===== config.mk =====
export PLATFORM = asap7
export DESIGN_NAME = alu_op_sequencer
export DESIGN_NICKNAME = d
export VERILOG_FILES = /design/src/rtl/alu_op_sequencer.sv
export SDC_FILE = /design/constraint.sdc
export NUM_CORES = 1
export LEC_CHECK = 0
export ABC_CLOCK_PERIOD_IN_PS = 538
export BUFFER_PORTS_ARGS = -buffer_cell BUFx2_ASAP7_75t_R
export CORE_MARGIN = 1
export CORE_UTILIZATION = 45
export CORNER = TC
export DETAILED_ROUTE_END_ITERATION = 7
export GPL_ROUTABILITY_DRIVEN = 1
export PLACE_DENSITY_LB_ADDON = 0.25
export SLEW_MARGIN = 20
export SYNTH_ARGS = -nofsm -noshare
export SYNTH_HDL_FRONTEND = slang
export SYNTH_SLANG_ARGS = --single-unit

===== constraint.sdc =====
# times in ps, capacitances in fF
create_clock -name i_clk -period 538 [get_ports i_clk]
set_clock_uncertainty 20 [all_clocks]
set_input_delay 107.6 -clock i_clk [delete_from_list [all_inputs] [get_ports i_clk]]
set_output_delay 107.6 -clock i_clk [all_outputs]
set_load 2 [all_outputs]

===== src/rtl/alu_op_sequencer.sv =====
// alu_op_sequencer: collects A, B and a funct opcode from one bus, executes once,
// holds result/flags under valid/ack. Ports: i_clk, i_resetN, i_data, i_loadA/B/Op,
// i_ack, o_result, o_valid, o_opError, o_zero/o_carry/o_overflow.
// Build option: define ALU_FLAGS_EN to register zero/carry/overflow flags.
module alu_op_sequencer #(
  parameter int p_dataWidth = 8,
  parameter int p_opWidth   = 6
) (
  input  logic                   i_clk,
  input  logic                   i_resetN,
  input  logic [p_dataWidth-1:0] i_data,
  input  logic                   i_loadA,
  input  logic                   i_loadB,
  input  logic                   i_loadOp,
  input  logic                   i_ack,
  output logic [p_dataWidth-1:0] o_result,
  output logic                   o_valid,
  output logic                   o_opError,
  output logic                   o_zero,
  output logic                   o_carry,
  output logic                   o_overflow
);

  localparam int L_SW  = $clog2(p_dataWidth);
  localparam int L_MSB = p_dataWidth - 1;

  localparam logic [p_opWidth-1:0] L_ADD = p_opWidth'(6'b100000);
  localparam logic [p_opWidth-1:0] L_SUB = p_opWidth'(6'b100010);
  localparam logic [p_opWidth-1:0] L_AND = p_opWidth'(6'b100100);
  localparam logic [p_opWidth-1:0] L_OR  = p_opWidth'(6'b100101);
  localparam logic [p_opWidth-1:0] L_XOR = p_opWidth'(6'b100110);
  localparam logic [p_opWidth-1:0] L_NOR = p_opWidth'(6'b100111);
  localparam logic [p_opWidth-1:0] L_SRL = p_opWidth'(6'b000010);
  localparam logic [p_opWidth-1:0] L_SRA = p_opWidth'(6'b000011);

  typedef enum logic [1:0] {
    S_COLLECT,
    S_EXEC,
    S_DONE
  } state_t;

  state_t r_state;
  state_t w_next;

  logic [p_dataWidth-1:0] r_a;
  logic [p_dataWidth-1:0] r_b;
  logic [p_opWidth-1:0]   r_op;
  logic [2:0]             r_mask;
  logic [p_dataWidth-1:0] r_result;
  logic                   r_opError;

  logic [p_opWidth-1:0]   w_opIn;
  logic                   w_ldA;
  logic                   w_ldB;
  logic                   w_ldOp;
  logic [L_SW-1:0]        w_sh;
  logic [p_dataWidth-1:0] w_res;
  logic                   w_err;

  generate
    if (p_dataWidth >= p_opWidth) begin : g_opSlice
      assign w_opIn = i_data[p_opWidth-1:0];
    end else begin : g_opExt
      assign w_opIn = {{(p_opWidth-p_dataWidth){1'b0}}, i_data};
    end
  endgenerate

  // One strobe per cycle wins: A over B over Op.
  assign w_ldA  = (r_state == S_COLLECT) & i_loadA;
  assign w_ldB  = (r_state == S_COLLECT) & ~i_loadA & i_loadB;
  assign w_ldOp = (r_state == S_COLLECT) & ~i_loadA & ~i_loadB & i_loadOp;

  always_ff @(posedge i_clk or negedge i_resetN) begin
    if (!i_resetN) r_state <= S_COLLECT;
    else           r_state <= w_next;
  end

  always_comb begin
    w_next = r_state;
    unique case (r_state)
      S_COLLECT: if (r_mask == 3'b111) w_next = S_EXEC;
      S_EXEC:    w_next = S_DONE;
      S_DONE:    if (i_ack) w_next = S_COLLECT;
      default:   w_next = S_COLLECT;
    endcase
  end

  always_ff @(posedge i_clk or negedge i_resetN) begin
    if (!i_resetN) begin
      r_a    <= '0;
      r_b    <= '0;
      r_op   <= '0;
      r_mask <= '0;
    end else begin
      if (w_ldA)  r_a  <= i_data;
      if (w_ldB)  r_b  <= i_data;
      if (w_ldOp) r_op <= w_opIn;
      if (r_state == S_DONE && i_ack) r_mask <= '0;
      else r_mask <= r_mask | {w_ldOp, w_ldB, w_ldA};
    end
  end

  assign w_sh = r_b[L_SW-1:0];

  always_comb begin
    w_res = '0;
    w_err = 1'b0;
    case (r_op)
      L_ADD:   w_res = r_a + r_b;
      L_SUB:   w_res = r_a - r_b;
      L_AND:   w_res = r_a & r_b;
      L_OR:    w_res = r_a | r_b;
      L_XOR:   w_res = r_a ^ r_b;
      L_NOR:   w_res = ~(r_a | r_b);
      L_SRL:   w_res = r_a >> w_sh;
      L_SRA:   w_res = $unsigned($signed(r_a) >>> w_sh);
      default: w_err = 1'b1;
    endcase
  end

  always_ff @(posedge i_clk or negedge i_resetN) begin
    if (!i_resetN) begin
      r_result  <= '0;
      r_opError <= 1'b0;
    end else if (r_state == S_EXEC) begin
      r_result  <= w_res;
      r_opError <= w_err;
    end
  end

  assign o_result  = r_result;
  assign o_opError = r_opError;
  assign o_valid   = (r_state == S_DONE);

`ifdef ALU_FLAGS_EN
  logic w_isAdd;
  logic w_isSub;
  logic w_zero;
  logic w_carry;
  logic w_ovf;
  logic r_zero;
  logic r_carry;
  logic r_ovf;

  assign w_isAdd = (r_op == L_ADD);
  assign w_isSub = (r_op == L_SUB);
  assign w_zero  = ~w_err & (w_res == '0);
  // Wrapped sum below A means a carry-out; borrow is A < B unsigned.
  assign w_carry = (w_isAdd & (w_res < r_a)) |
                   (w_isSub & (r_a < r_b));
  assign w_ovf   = (w_isAdd & (r_a[L_MSB] == r_b[L_MSB]) &
                    (w_res[L_MSB] != r_a[L_MSB])) |
                   (w_isSub & (r_a[L_MSB] != r_b[L_MSB]) &
                    (w_res[L_MSB] != r_a[L_MSB]));

  always_ff @(posedge i_clk or negedge i_resetN) begin
    if (!i_resetN) begin
      r_zero  <= 1'b0;
      r_carry <= 1'b0;
      r_ovf   <= 1'b0;
    end else if (r_state == S_EXEC) begin
      r_zero  <= w_zero;
      r_carry <= w_carry;
      r_ovf   <= w_ovf;
    end
  end

  assign o_zero     = r_zero;
  assign o_carry    = r_carry;
  assign o_overflow = r_ovf;
`else
  assign o_zero     = 1'b0;
  assign o_carry    = 1'b0;
  assign o_overflow = 1'b0;
`endif

endmodule

==> out/summary.txt <==
status: finished, final reports clean
Post-Place Cells: 451
headroom to the max-slew limit: 0.483
CP endpoint: o_result[6]$_DFFE_PN0P_
largest net degree at the start of global routing: 37
leading area contributor after synthesis: DFFASRHQNx1
cell mode on critical path: MAJx2
postcts setup bufs: 0
critical path peak fanout: 5
Startpoint Class: register
R2R cell count: 14
Synth warnings: 1
sequential share of power: 0.256
Worst path max stage delay: 81 ps
DIE HEIGHT: 11.8 um
share of post-route cells with drive strength above 1: 0.344
GRT Total Usage: 0.0767
# IOs: 27
Setup Viol. Count Final: 0
switching pwr: 0.000315 W
Mapped Avg Cell Area: 0.127 sq um
WL final: 851 um
CTS tree: done
CP Class: register to register
Sum Neg Setup Slack: 0 ps
CP Capture Type: register
Root Buffer: BUFx2
Layout Cells excl Fill: 459
Hold/Removal Path Class: register to register
Worst-path clk slew: 39 ps
Synth top area share: 0.316
Critical Path Start: r_op[3]$_DFFE_PN0P_
crit path cell chain: AND3x2 -> AND4x1 -> NOR2x1 -> XNOR2x2 -> FAx1 -> BUFx3 -> NAND2x1 -> AOI211x1 -> OR3x1 -> MAJx2 -> AO21x1 -> MAJx2 -> XNOR2x1 -> AO21x2
Pwr Density: 15500 nW/um^2
synth top area cells: DFFASRHQNx1 (32%), AO21x1 (8.5%), NAND2x1 (4.9%), XOR2x2 (4.8%), OA211x2 (4.3%)
IO buf count: 23
fin crit share: 0.892
design area: 47.7 sq um
synth-to-layout area growth: 10.4%
Gate power share: 0.685
most common cell in the netlist: AO21x1
Clk Latency, worst-skew pair: 55 ps
gpl congestion: 0.601
Die W: 11.8 um
FF-to-FF setup slack: 58 ps
Clock Path Buffers: 2
final hold violation count: 0
Synth Flop Type: DFFASRHQNx1
vias in the first global route: 2798
FFs w/ async S/R, synth: 1.00
via count: 3141
final slew viol count: 0
Yosys reg bits: 36
reg-to-reg critical path endpoint: o_result[6]$_DFFE_PN0P_
slowest CP cell: DFFASRHQNx1
R2R Path Start: r_op[3]$_DFFE_PN0P_
first-pass GRT wire length: 1380 um
Synth top cells by count: AO21x1 (42), DFFASRHQNx1 (36), INVx1 (32), BUFx2 (25), NAND2x1 (24)
full die area: 139 sq um
worst-margin pin slew: 165 ps
worst path arrival time: 499 ps
Period minus WS final: 480 ps
DRC viols: 0
vias per cell: 6.84
HPWL Detailed: 644 um
H-tree depth: 2
post-CTS sizing: 0
Max-cap violations: 0
core area: 91.9 sq um
row count: 35
Peak VDD IR: 0.00470 V
area of the mapped netlist: 43.2 sq um
DRT antenna net count: 0
1st-iter DRT viols: 88
RSZ-0062 raised after global routing: false
cts bufs inserted: 5
placed cell area: 47.0 sq um
Routed WL per cell: 1.85 um
Max Freq: 2.08 GHz
Int Pwr: 0.000424 W
Unique masters post-synth: 39
Leak: 32.0 nW
cells after synthesis: 341
n_diodes: 0
Congestion Overflow GR: 0
clock power share: 0.059
sequential-to-total area share from yosys stat: 0.316
Final #Nets: 403
# hold bufs at CTS: 0
Initial Util: 0.470
clock sink count: 36
WP data required: 557 ps
Net Sw Frac: 0.426
DRT Pass-1 Iters: 3
[worst max-delay path: cells and delay by family, from the launching register on]
kind | cells | cell delay, ps
flip-flops | 1 | 81
AND/OR/NAND/NOR | 5 | 139
adder cells (fa/ha/maj) | 3 | 84
buffers and inverters | 1 | 29
XOR/XNOR | 2 | 46
AO/OA/AOI/OAI | 3 | 64
[area by class of cell]
type                            count  area [sq um]
Clock buffer                        6         0.437
Clock inverter                      2         0.190
Fill cell                         493          44.2
Inverter                           33          1.46
Multi-Input combinational cell    243          25.9
Sequential cell                    36          13.6
Tap cell                           70          2.04
Tie cell                           39          1.71
Timing Repair Buffer               30          2.29
[through the flow]
| step | utilization | total power [W] | hold WS (ps) | worst slack [ps] |
|---|---|---|---|---|
| after floorplan | - | 0.000649 | 34.8 | 39.9 |
| after global placement | 0.512 | 0.000693 | 36.6 | 73.8 |
| after detailed placement | 0.512 | 0.000697 | 37.2 | 68.6 |
| after CTS | 0.519 | 0.000739 | 34.5 | 58.3 |
| after global routing | 0.519 | 0.000769 | 34.8 | 44.5 |
| final | 0.519 | 0.000739 | 33.9 | 58.3 |
[layout by cell type (no fill, tap or decap)]
cell type	Yosys	routed
OR2x4	1	1
INVx4	0	1
OA22x2	2	2
NOR2x1	15	15
OR2x2	4	4
AND4x1	5	5
AO21x2	1	1
AND5x1	1	1
AND3x2	2	2
AND2x2	19	19
AOI21x1	9	9
XOR2x2	13	13
AO221x2	1	1
OAI21x1	2	2
NOR2x2	1	1
INVx2	1	1
AO22x1	1	1
OA21x2	14	14
INVx1	32	32
OA211x2	16	16
BUFx2	25	29
XNOR2x2	8	8
OR3x1	13	13
AND3x1	16	16
NAND2x1	24	24
TIELOx1	1	3
AOI22x1	1	1
AO21x1	42	42
INVx5	0	1
AO31x2	1	1
XNOR2x1	3	3
AOI211x1	1	1
FAx1	1	1
BUFx3	0	7
DFFASRHQNx1	36	36
TIEHIx1	1	36
OR4x1	5	5
MAJx2	12	12
AO221x1	4	4
AO32x1	5	5
[cells by family after synthesis]
| family | synth area share |
|---|---|
| simple gates | 0.222 |
| compound gates | 0.247 |
| buf+inv | 0.0821 |
| flops | 0.316 |
| xor+xnor | 0.0902 |
| fa+ha+maj | 0.0412 |
| other cells | 0.00203 |
[per-layer routing]
layer	routed length [um]	up-vias	global-route usage
M1	-	1216	-
M2	349	1743	0.191
M3	403	163	0.146
M4	80	19	0.0212
M5	18	0	0.0168
M6	0	0	0
M7	0	-	0
[sequential cells by signal, summed over array words and instances, names as in the netlist]
register	flops
r_state	2
r_a	8
r_mask	3
r_op	6
o_opError	1
o_result	8
r_b	8
[worst min-delay path by stage]
stage                                from                    end  cells past startpoint
floorplan           o_opError$_DFFE_PN0P_  o_opError$_DFFE_PN0P_                      1
global placement    o_opError$_DFFE_PN0P_  o_opError$_DFFE_PN0P_                      1
detailed placement  o_opError$_DFFE_PN0P_  o_opError$_DFFE_PN0P_                      1
CTS                 o_opError$_DFFE_PN0P_  o_opError$_DFFE_PN0P_                      1
global route        o_opError$_DFFE_PN0P_  o_opError$_DFFE_PN0P_                      1
finish              o_opError$_DFFE_PN0P_  o_opError$_DFFE_PN0P_                      1
[power groups by stage]
stage	Clock, W	Sequential (W)	Combinational (W)
2_1_floorplan	0	0.000160	0.000488
3_3_place_gp	0	0.000191	0.000502
3_5_place_dp	0	0.000192	0.000506
4_1_cts	0.0000443	0.000189	0.000507
5_1_grt	0.0000460	0.000193	0.000531
6_report	0.0000437	0.000189	0.000506
Power figures use the tool's default switching activity.
